### src/rtl/cnn_csr_ctl_if.sv
// Avalon-MM slave bus between the HPS lightweight bridge and the CNN
// control/status block.
interface cnn_csr_ctl_if #(
    parameter int ADDR_W = 6
);
    logic [ADDR_W-1:0] avs_address;
    logic              avs_write;
    logic              avs_read;
    logic [31:0]       avs_writedata;
    logic [31:0]       avs_readdata;
    logic              avs_waitrequest;

    modport master (
        output avs_address,
        output avs_write,
        output avs_read,
        output avs_writedata,
        input  avs_readdata,
        input  avs_waitrequest
    );

    modport slave (
        input  avs_address,
        input  avs_write,
        input  avs_read,
        input  avs_writedata,
        output avs_readdata,
        output avs_waitrequest
    );
endinterface

### src/rtl/cnn_csr_ctl.sv
// cnn_csr_ctl: HPS control/status window onto the CNN accelerator.
// Holds NUM_PTR 64-bit pointer registers (lo/hi word addressed), runs the
// start/busy/done launch handshake with timeout and abort, and keeps sticky
// DONE/ERR status, an interrupt and a saturating run-cycle counter.
module cnn_csr_ctl #(
    parameter int          NUM_PTR   = 5,
    parameter int          ADDR_W    = 6,
    parameter int          LAUNCH_TO = 1024,
    parameter logic [31:0] ID_VALUE  = 32'h434E_0002
) (
    input  logic                  clk,
    input  logic                  rstn,
    cnn_csr_ctl_if.slave          avs,
    output logic [NUM_PTR*64-1:0] ptr_o,
    output logic                  start,
    output logic                  abort,
    input  logic                  busy,
    input  logic                  done,
    output logic                  irq
);
    typedef enum logic [1:0] {
        ST_IDLE   = 2'd0,
        ST_LAUNCH = 2'd1,
        ST_RUN    = 2'd2
    } state_t;

    localparam logic [31:0]       TO_LAST  = 32'(LAUNCH_TO - 1);
    localparam logic [31:0]       CYC_MAX  = 32'hFFFF_FFFF;
    localparam logic [31:0]       PTR_END  = 32'(4 + 2 * NUM_PTR);
    localparam logic [ADDR_W-1:0] A_CTRL   = ADDR_W'(0);
    localparam logic [ADDR_W-1:0] A_STATUS = ADDR_W'(1);
    localparam logic [ADDR_W-1:0] A_CYCLES = ADDR_W'(2);
    localparam logic [ADDR_W-1:0] A_ID     = ADDR_W'(3);

    state_t      r_state;
    logic        r_start;
    logic        r_abort;
    logic        r_irq;
    logic        r_irq_en;
    logic        r_done;
    logic        r_err;
    logic [31:0] r_tocnt;
    logic [31:0] r_cycles;
    logic [31:0] r_rdata;
    logic [63:0] r_ptr [NUM_PTR];

    logic        w_wr_ctrl;
    logic        w_wr_status;
    logic        w_start_req;
    logic        w_abort_req;
    logic        w_active;
    logic        w_launch;
    logic        w_ptr_wr;
    logic        w_timeout;
    logic        w_done_set;
    logic        w_err_set;
    logic [31:0] w_rdata;

    // Decode bus writes and the hardware events that touch DONE/ERR.
    always_comb begin
        w_wr_ctrl   = avs.avs_write && (avs.avs_address == A_CTRL);
        w_wr_status = avs.avs_write && (avs.avs_address == A_STATUS);
        // ABORT wins over START when both arrive in one write.
        w_abort_req = w_wr_ctrl && avs.avs_writedata[2];
        w_start_req = w_wr_ctrl && avs.avs_writedata[0] && !avs.avs_writedata[2];
        w_active    = (r_state == ST_LAUNCH) || (r_state == ST_RUN);
        w_launch    = w_start_req && !w_active;
        w_ptr_wr    = avs.avs_write && (32'(avs.avs_address) >= 32'd4)
                      && (32'(avs.avs_address) < PTR_END);
        w_timeout   = (r_state == ST_LAUNCH) && !done && !busy
                      && (r_tocnt == TO_LAST) && !w_abort_req;
        w_done_set  = w_active && done && !w_abort_req;
        w_err_set   = w_timeout || (w_active && (w_ptr_wr || w_start_req));
    end

    // Launch state machine with registered start/abort and timeout counter.
    always_ff @(posedge clk or negedge rstn) begin
        if (!rstn) begin
            r_state <= ST_IDLE;
            r_start <= 1'b0;
            r_abort <= 1'b0;
            r_tocnt <= 32'd0;
        end else begin
            r_abort <= w_abort_req;
            if (w_abort_req) begin
                r_state <= ST_IDLE;
                r_start <= 1'b0;
            end else begin
                case (r_state)
                    ST_LAUNCH: begin
                        r_tocnt <= r_tocnt + 32'd1;
                        if (done) begin
                            r_state <= ST_IDLE;
                            r_start <= 1'b0;
                        end else if (busy) begin
                            r_state <= ST_RUN;
                            r_start <= 1'b0;
                        end else if (r_tocnt == TO_LAST) begin
                            r_state <= ST_IDLE;
                            r_start <= 1'b0;
                        end else begin
                            r_state <= ST_LAUNCH;
                        end
                    end
                    ST_RUN: begin
                        r_start <= 1'b0;
                        if (done) begin
                            r_state <= ST_IDLE;
                        end else begin
                            r_state <= ST_RUN;
                        end
                    end
                    default: begin
                        // IDLE and the unused code 3 both behave as IDLE.
                        if (w_launch) begin
                            r_state <= ST_LAUNCH;
                            r_start <= 1'b1;
                            r_tocnt <= 32'd0;
                        end else begin
                            r_state <= ST_IDLE;
                            r_start <= 1'b0;
                        end
                    end
                endcase
            end
        end
    end

    // Run-cycle counter: cleared on launch, saturating count while active.
    always_ff @(posedge clk or negedge rstn) begin
        if (!rstn) begin
            r_cycles <= 32'd0;
        end else if (w_launch) begin
            r_cycles <= 32'd0;
        end else if (w_active && (r_cycles != CYC_MAX)) begin
            r_cycles <= r_cycles + 32'd1;
        end else begin
            r_cycles <= r_cycles;
        end
    end

    // CTRL IRQ_EN, sticky DONE/ERR (hardware set beats W1C) and the irq register.
    always_ff @(posedge clk or negedge rstn) begin
        if (!rstn) begin
            r_irq_en <= 1'b0;
            r_done   <= 1'b0;
            r_err    <= 1'b0;
            r_irq    <= 1'b0;
        end else begin
            if (w_wr_ctrl) begin
                r_irq_en <= avs.avs_writedata[1];
            end else begin
                r_irq_en <= r_irq_en;
            end
            if (w_done_set) begin
                r_done <= 1'b1;
            end else if (w_wr_status && avs.avs_writedata[1]) begin
                r_done <= 1'b0;
            end else begin
                r_done <= r_done;
            end
            if (w_err_set) begin
                r_err <= 1'b1;
            end else if (w_wr_status && avs.avs_writedata[2]) begin
                r_err <= 1'b0;
            end else begin
                r_err <= r_err;
            end
            r_irq <= r_irq_en && (r_done || r_err);
        end
    end

    // Pointer registers; writes are accepted only while the engine is idle.
    always_ff @(posedge clk or negedge rstn) begin
        if (!rstn) begin
            for (int k = 0; k < NUM_PTR; k++) begin
                r_ptr[k] <= 64'd0;
            end
        end else if (w_ptr_wr && !w_active) begin
            for (int k = 0; k < NUM_PTR; k++) begin
                if (avs.avs_address == ADDR_W'(4 + 2 * k)) begin
                    r_ptr[k][31:0] <= avs.avs_writedata;
                end else if (avs.avs_address == ADDR_W'(5 + 2 * k)) begin
                    r_ptr[k][63:32] <= avs.avs_writedata;
                end else begin
                    r_ptr[k] <= r_ptr[k];
                end
            end
        end else begin
            for (int k = 0; k < NUM_PTR; k++) begin
                r_ptr[k] <= r_ptr[k];
            end
        end
    end

    // Read-data mux; unmapped addresses return 0.
    always_comb begin
        w_rdata = 32'd0;
        case (avs.avs_address)
            A_CTRL:   w_rdata = {30'd0, r_irq_en, 1'b0};
            A_STATUS: w_rdata = {26'd0, r_state, busy, r_err, r_done, w_active};
            A_CYCLES: w_rdata = r_cycles;
            A_ID:     w_rdata = ID_VALUE;
            default: begin
                for (int k = 0; k < NUM_PTR; k++) begin
                    if (avs.avs_address == ADDR_W'(4 + 2 * k)) begin
                        w_rdata = r_ptr[k][31:0];
                    end else if (avs.avs_address == ADDR_W'(5 + 2 * k)) begin
                        w_rdata = r_ptr[k][63:32];
                    end else begin
                        w_rdata = w_rdata;
                    end
                end
            end
        endcase
    end

    // Registered read data, updated only on a read strobe.
    always_ff @(posedge clk or negedge rstn) begin
        if (!rstn) begin
            r_rdata <= 32'd0;
        end else if (avs.avs_read) begin
            r_rdata <= w_rdata;
        end else begin
            r_rdata <= r_rdata;
        end
    end

    for (genvar g = 0; g < NUM_PTR; g++) begin : g_ptr_o
        assign ptr_o[64*g +: 64] = r_ptr[g];
    end

    assign avs.avs_readdata    = r_rdata;
    assign avs.avs_waitrequest = 1'b0;
    assign start               = r_start;
    assign abort               = r_abort;
    assign irq                 = r_irq;
endmodule
### src/flat_wrapper.sv
// flat-port wrapper written by rule: the top's interface ports become plain ports
module cnn_csr_ctl_flat 
#(
    parameter int          NUM_PTR   = 5,
    parameter int          ADDR_W    = 6,
    parameter int          LAUNCH_TO = 1024,
    parameter logic [31:0] ID_VALUE  = 32'h434E_0002
)
  (clk, rstn, ptr_o, start, abort, busy, done, irq, avs_avs_address, avs_avs_write, avs_avs_read, avs_avs_writedata, avs_avs_readdata, avs_avs_waitrequest);
  cnn_csr_ctl_if #(.ADDR_W(ADDR_W)) avs_i ();
  input  logic clk;
  input  logic rstn;
  output logic [NUM_PTR*64-1:0] ptr_o;
  output logic start;
  output logic abort;
  input  logic busy;
  input  logic done;
  output logic irq;
  input wire logic [$bits(avs_i.avs_address)-1:0] avs_avs_address;
  input wire logic [$bits(avs_i.avs_write)-1:0] avs_avs_write;
  input wire logic [$bits(avs_i.avs_read)-1:0] avs_avs_read;
  input wire logic [$bits(avs_i.avs_writedata)-1:0] avs_avs_writedata;
  output wire logic [$bits(avs_i.avs_readdata)-1:0] avs_avs_readdata;
  output wire logic [$bits(avs_i.avs_waitrequest)-1:0] avs_avs_waitrequest;
  assign avs_i.avs_address = avs_avs_address;
  assign avs_i.avs_write = avs_avs_write;
  assign avs_i.avs_read = avs_avs_read;
  assign avs_i.avs_writedata = avs_avs_writedata;
  assign avs_avs_readdata = avs_i.avs_readdata;
  assign avs_avs_waitrequest = avs_i.avs_waitrequest;
  cnn_csr_ctl #(.NUM_PTR(NUM_PTR), .ADDR_W(ADDR_W), .LAUNCH_TO(LAUNCH_TO), .ID_VALUE(ID_VALUE)) u_core (.clk(clk), .rstn(rstn), .avs(avs_i), .ptr_o(ptr_o), .start(start), .abort(abort), .busy(busy), .done(done), .irq(irq));
endmodule
### config.mk
export PLATFORM = ihp-sg13g2
export DESIGN_NAME = cnn_csr_ctl_flat
export DESIGN_NICKNAME = d
export VERILOG_FILES = /design/src/rtl/cnn_csr_ctl_if.sv /design/src/rtl/cnn_csr_ctl.sv /design/src/flat_wrapper.sv
export SDC_FILE = /design/constraint.sdc
export NUM_CORES = 1
export LEC_CHECK = 0
export BUFFER_PORTS_ARGS = -buffer_cell sg13g2_buf_2
export CORE_MARGIN = 20
export CORE_UTILIZATION = 56
export DETAILED_ROUTE_END_ITERATION = 10
export PLACE_DENSITY = 0.84
export SETUP_SLACK_MARGIN = 0.02
export SKIP_CTS_REPAIR_TIMING = 1
export SYNTH_ARGS = -nofsm -noshare
export SYNTH_HDL_FRONTEND = slang
export SYNTH_SLANG_ARGS = --single-unit
### constraint.sdc
create_clock -name clk -period 1.8 [get_ports clk]
set_input_delay 0.27 -clock clk [delete_from_list [all_inputs] [get_ports clk]]
set_output_delay 0.27 -clock clk [all_outputs]
set_load 0.02 [all_outputs]
==> out/qor.csv, run 1 <==
stage;metric;value;unit
run_status;status;complete, no violations;
critical_path;worst r2r path cells;7;
drt;via/cell ratio;7.58;
cts;Clock Sink Count;424;
hold_path;Hold Crit Depth;2;
sta;relative slew slack;84.0;%
die;initial core utilization;56.9;%
drt;total wire length;104000;um
die;Die Y;297;um
cts;H-tree levels;3;
job;Max Cap Violations;0;
sta;final hold slack;84.0;ps
die;Core ar.;65000;um^2
die;Ports;400;
grt;first-pass GRT wire length;148000;um
drt;length of routed Metal4 wiring;9640;um
cells_and_area;# nets final;2347;
critical_path;Crit path required time;2020;ps
critical_path;Crit Path Max Fanout;6;
die;tap cells;0;
critical_path;FF-to-FF Start;u_core.r_state[0];
sta;fmax;619;MHz
sta;Final Setup Violations;0;
drt;Avg WL per Cell;45.1;um
die;Die Wd;297;um
critical_path;R2R Path End;u_core.ptr_o[214];
sta;RSZ-0062 raised after global routing;false;
synthesis;syn avg cell area;21.0;um^2
cts;Skew-Pair Late Insertion Delay;340;ps
sta;Worst Tran Pin Value;402;ps
drt;Routed Antenna Nets;0;
cells_and_area;most common cell after layout, fill and taps aside;buf_2;
hold_path;Hold EP;u_core.r_state[1];
sta;Tcrit/Tclk final;89.7;%
sta;Fin. Hold Viols;0;
die;Die ar.;88200;um^2
critical_path;setup slack, reg-to-reg;180;ps
grt;GRT Overall Usage;14.8;%
grt;largest net degree at the start of global routing;9;
drt;DR pass1 iterations;5;
sta;Post-Route Setup TNS;0;ps
cells_and_area;most frequent cells in the layout;buf_2 (459), dfrbpq_1 (424), mux2_1 (338);
hold_path;min-delay src;done;
placed_design;port bufs;398;
grt;vias in the first global route;16900;
cts;root buf cell;buf_8;
synthesis;syn nets;1802;
synthesis;Yosys reg bits;424;
drt;Metal2 wire length;48300;um
placed_design;DP HPWL;81600;um
cells_and_area;number of antenna diodes;0;
cts;clock transition at the registers of the reported paths;30;ps
cells_and_area;area grow syn2layout;18.0;%
drt;drc violations;0;
cells_and_area;proportion of layout cells with a drive suffix above 1;24.9;%
critical_path;critical path class;flop to flop;
drt;via count;17500;
critical_path;CP arrival;1840;ps
grt;antenna violations before repair;0;
synthesis;Mapped Cells;1758;
sta;Slew Limit Fails;0;
power;Max VDD drop;12.3;mV
synthesis;sequential share of the synthesized area;56.1;%
synthesis;Ys Warns;1;
critical_path;Worst setup EP type;flop;
die;site row count;67;
sta;max-fanout violation count;0;
cts;Bufs on Longest Clock Path;3;
drt;Iteration-0 DRC Markers;1794;
critical_path;Worst setup SP type;flop;
grt;grt total ovfl;0;
placed_design;RD Place Congestion;0.621;
hold_path;Hold Crit Class;primary input to flop;
drt;Metal3 wire len;45400;um
sta;clock skew;10.0;ps
power;Power Density;512;nW/um^2
sta;Final min period;1620;ps
synthesis;Cell variety after synth;35;
cts;TritonCTS clock tree;done;
synthesis;mapped cell area;37000;um^2
cts;clock buffer count from CTS;62;
power;leakage;1.71;uW
## critical path, stage by stage, from the launching register on
cell	delay, ps
dfrbpq_1	260
xor2_1	170
nor2_1	230
buf_1	200
nand2_1	130
buf_4	150
buf_1	170
mux2_1	180
## state kept, by name, summed over array words and instances (netlist names)
register                 flops
u_core.avs.avs_readdata     32
u_core.irq                   1
u_core.r_cycles             32
u_core.ptr_o               320
u_core.r_tocnt              32
u_core.r_state               2
u_core.r_err                 1
u_core.r_irq_en              1
u_core.abort                 1
u_core.start                 1
u_core.r_done                1
## synthesized netlist by cell type (all sizes together)
| master | count | area [um^2] |
|---|---|---|
| nor3 | 27 | 274 |
| xnor2 | 11 | 160 |
| nand3b | 1 | 12.7 |
| a22oi | 158 | 1710 |
| a221oi | 21 | 305 |
| buf | 232 | 2400 |
| a21oi | 58 | 586 |
| and2 | 26 | 236 |
| inv | 69 | 376 |
| o21ai | 41 | 372 |
| nor2b | 17 | 154 |
| tielo | 1 | 7.26 |
| mux4 | 3 | 114 |
| and3 | 20 | 254 |
| and4 | 36 | 523 |
| or4 | 8 | 116 |
| nand2b | 17 | 154 |
| or3 | 9 | 114 |
| nand4 | 23 | 250 |
| nand3 | 42 | 381 |
| dfrbpq | 424 | 20800 |
| or2 | 7 | 63.5 |
| nor2 | 42 | 305 |
| nand2 | 67 | 486 |
| mux2 | 338 | 6130 |
| a21o | 26 | 330 |
| xor2 | 1 | 14.5 |
| nor4 | 33 | 392 |
## kinds of logic (layout without fill, tap and decap cells)
family | after synthesis | in the layout | share of synthesized area, %
DFF | 424 | 424 | 56.1
and+or+nand+nor | 375 | 375 | 10.0
muxes | 341 | 341 | 16.9
AOI/OAI and AO/OA | 304 | 304 | 8.94
buffers and inverters | 301 | 847 | 7.50
xor gates and xnor gates | 12 | 12 | 0.471
other | 1 | 1 | 0.0196
## metal layers
| metal | share of wire [%] | global-route usage, % |
|---|---|---|
| Metal3 | 44 | 23.0 |
| Metal4 | 9.3 | 1.27 |
| Metal5 | 0.47 | 0.139 |
| Metal2 | 47 | 36.1 |
## power breakdown
group / total [uW] / internal, uW / switching (uW)
Combinational: 1350 / 506 / 845
Sequential: 13400 / 13200 / 276
Clock: 7570 / 4850 / 2720
## per-stage QoR
step                      area (um^2)  utilization (%)  worst slack, ps  power, uW  cells
after detailed placement        40900             62.9            -2.16      14900   2235
after floorplan                 37000                -              424      14200   1758
final                           43700             67.1              185      22400   2304
after CTS                       43600             67.1             19.5      22300   2300
after global routing            43700             67.1             66.9      22700   2304
after global placement          40900             62.8             64.4      14800   2233
## how the worst max path moves through the flow
stage	startpoint	to	slack, ps	cells after the start
2_1_floorplan	avs_avs_address[3]	u_core.r_tocnt[29]	420	8
3_3_place_gp	avs_avs_address[1]	u_core.ptr_o[176]	60	9
3_5_place_dp	avs_avs_address[1]	u_core.ptr_o[212]	-2	9
4_1_cts	u_core.r_state[0]	u_core.ptr_o[214]	20	7
5_1_grt	u_core.r_cycles[7]	u_core.r_cycles[22]	70	7
6_report	u_core.r_state[0]	u_core.ptr_o[214]	180	7
## final cells by class
cell class	instances	area (um^2)
tie	1	7.26
timing repair buffer	713	6310
clock buffer	65	2750
fill	2726	21400
sequential	424	20800
multi-input combinational	1032	13500
inverter	69	376
No activity file was read; power rests on OpenSTA's default activity.
==> run 2, diff against run 1 <==
--- a/config.mk
+++ b/config.mk
@@ -10,6 +10,7 @@
 export CORE_UTILIZATION = 56
 export DETAILED_ROUTE_END_ITERATION = 10
 export PLACE_DENSITY = 0.84
+export REMOVE_ABC_BUFFERS = 1
 export SETUP_SLACK_MARGIN = 0.02
 export SKIP_CTS_REPAIR_TIMING = 1
 export SYNTH_ARGS = -nofsm -noshare
==> run 2 against run 1 <==
Compared with the run above:
- sequential cell count did not move
- sequential power barely moved
- register-to-register slack barely moved
==> out/qor.csv, run 2 (same netlist as run 1, synthesis figures left out) <==
stage;metric;value;unit;change
critical_path;Most common cell on crit path;buf_1;;
drt;DR pass1 iterations;5;;unchanged
placed_design;DP HPWL;78100;um;-4.4%
cells_and_area;most frequent cells in the layout;buf_2 (452), dfrbpq_1 (424), mux2_1 (338);;
cells_and_area;register area;20800;um^2;unchanged
cells_and_area;Non-Filler Instances;2290;;-0.61%
critical_path;critical path class;flop to flop;;
drt;Iteration-0 DRC Markers;1727;;-3.7%
die;Core ar.;65000;um^2;unchanged
power;leakage;1.70;uW;-0.76%
die;site row count;67;;unchanged
job;Max Cap Violations;0;;unchanged
drt;Avg WL per Cell;43.9;um;-2.5%
cts;Skew-Pair Late Insertion Delay;340;ps;about the same
placed_design;RD Place Congestion;0.606;;-2.4%
sta;relative slew slack;80.1;%;-3.9 points
cells_and_area;area grow syn2layout;18.2;%;
cells_and_area;number of antenna diodes;0;;unchanged
drt;drc violations;0;;unchanged
grt;GRT Overall Usage;14.3;%;-0.42 points
critical_path;Crit path required time;2020;ps;about the same
hold_path;Hold Crit Class;primary input to flop;;
cts;clock transition at the registers of the reported paths;30;ps;about the same
drt;Routed Antenna Nets;0;;unchanged
die;Die Y;297;um;unchanged
sta;Worst Tran Pin Value;500;ps;+97.9 ps
placed_design;port bufs;398;;unchanged
sta;RSZ-0062 raised after global routing;false;;
cts;root buf cell;buf_8;;
power;Max VDD drop;10.2;mV;-17%
sta;max-fanout violation count;0;;unchanged
sta;clock skew;16.0;ps;+6.05 ps
cells_and_area;proportion of layout cells with a drive suffix above 1;25.5;%;+0.68 points
power;Power Density;511;nW/um^2;-0.14%
sta;Slew Limit Fails;0;;unchanged
critical_path;CP arrival;1850;ps;about the same
sta;Tcrit/Tclk final;90.5;%;+0.78 points
critical_path;Crit Path Max Fanout;8;;+2
die;Die Wd;297;um;unchanged
die;tap cells;0;;unchanged
cells_and_area;most common cell after layout, fill and taps aside;buf_2;;
die;Ports;400;;unchanged
cts;H-tree levels;3;;unchanged
grt;antenna violations before repair;0;;unchanged
grt;first-pass GRT wire length;144000;um;-2.7%
cells_and_area;number of flip-flops in the largest register;320;;unchanged
critical_path;critical path's top delay family;simple AND/OR/NAND/NOR gates;;
cts;Clock Sink Count;424;;unchanged
critical_path;slowest CP cell;nor4_1;;
cells_and_area;final core occ;67.3;%;+0.13 points
critical_path;WP buf/inv;2;;-1
grt;largest net degree at the start of global routing;9;;unchanged
cells_and_area;# nets final;2333;;-0.60%
grt;vias in the first global route;16700;;-1.3%
sta;Final Setup Violations;0;;unchanged
run_status;status;complete, no violations;;
drt;via/cell ratio;7.42;;-2.2%
die;initial core utilization;56.9;%;unchanged
cells_and_area;area of the multi-input gates;13500;um^2;unchanged
critical_path;Worst setup EP type;flop;;
cells_and_area;filler cell count in the final layout;2778;;+1.9%
drt;total wire length;101000;um;-3.1%
sta;Final min period;1630;ps;+14.1 ps
critical_path;Worst setup SP type;flop;;
critical_path;CP max stage delay;270;ps;about the same
sta;fmax;614;MHz;-0.87%
grt;grt total ovfl;0;;unchanged
sta;Fin. Hold Viols;0;;unchanged
cts;Bufs on Longest Clock Path;3;;unchanged
die;Die ar.;88200;um^2;unchanged
cts;clock buffer count from CTS;62;;unchanged
cts;TritonCTS clock tree;done;;
critical_path;CP Cell Sequence;and4_1, nand4_1, buf_1, buf_1, nor4_1, xnor2_1, nor2_1;;
drt;via count;17000;;-2.8%
placed_design;Placed Cells;2225;;-0.45%
## run 2: final timing paths
kind | start | to | slack [ps] | depth (start not counted)
max reg2reg | u_core.r_cycles[13] | u_core.r_cycles[21] | 170 | 7
min reg2reg | u_core.avs.avs_readdata[25] | u_core.avs.avs_readdata[25] | 300 | 2
min | done | u_core.r_state[1] | 110 | 2
max in group asynchronous | rstn | u_core.ptr_o[220] | 850 | 4
max | u_core.r_cycles[13] | u_core.r_cycles[21] | 170 | 7
min in group asynchronous | rstn | u_core.ptr_o[230] | 270 | 1
## run 2: area by class of cell
type | count | share of cell area (%)
Clock buffer | 65 | 6.29
Inverter | 69 | 0.858
Multi-Input combinational cell | 1032 | 30.7
Sequential cell | 424 | 47.5
Tie cell | 1 | 0.0166
Timing Repair Buffer | 699 | 14.6
## run 2: metal layers
| metal | global-route usage (%) | wire [um] | vias up |
|---|---|---|---|
| Metal3 | 22.6 | 44900 | 973 |
| Metal2 | 34.6 | 47600 | 8277 |
| Metal5 | 0.185 | 486 | - |
| Metal1 | - | - | 7702 |
| Metal4 | 1.29 | 7550 | 32 |
## run 2: report_power, final
| part | internal [uW] | switching (uW) |
|---|---|---|
| registers | 13200 | 280 |
| logic | 505 | 825 |
| clock network | 4850 | 2740 |
## run 2: through the flow
step	hold WS (ps)	area (um^2)	TNS [ps]	worst slack (ps)	power, uW
after floorplan	265	34600	-343390	-1410	14000
after global placement	288	41000	-1990	-125	14800
after detailed placement	295	41000	-3240	-135	14800
after CTS	92.6	43800	0	202	22300
after global routing	89.6	43800	0	45.6	22700
final	107	43800	0	171	22400
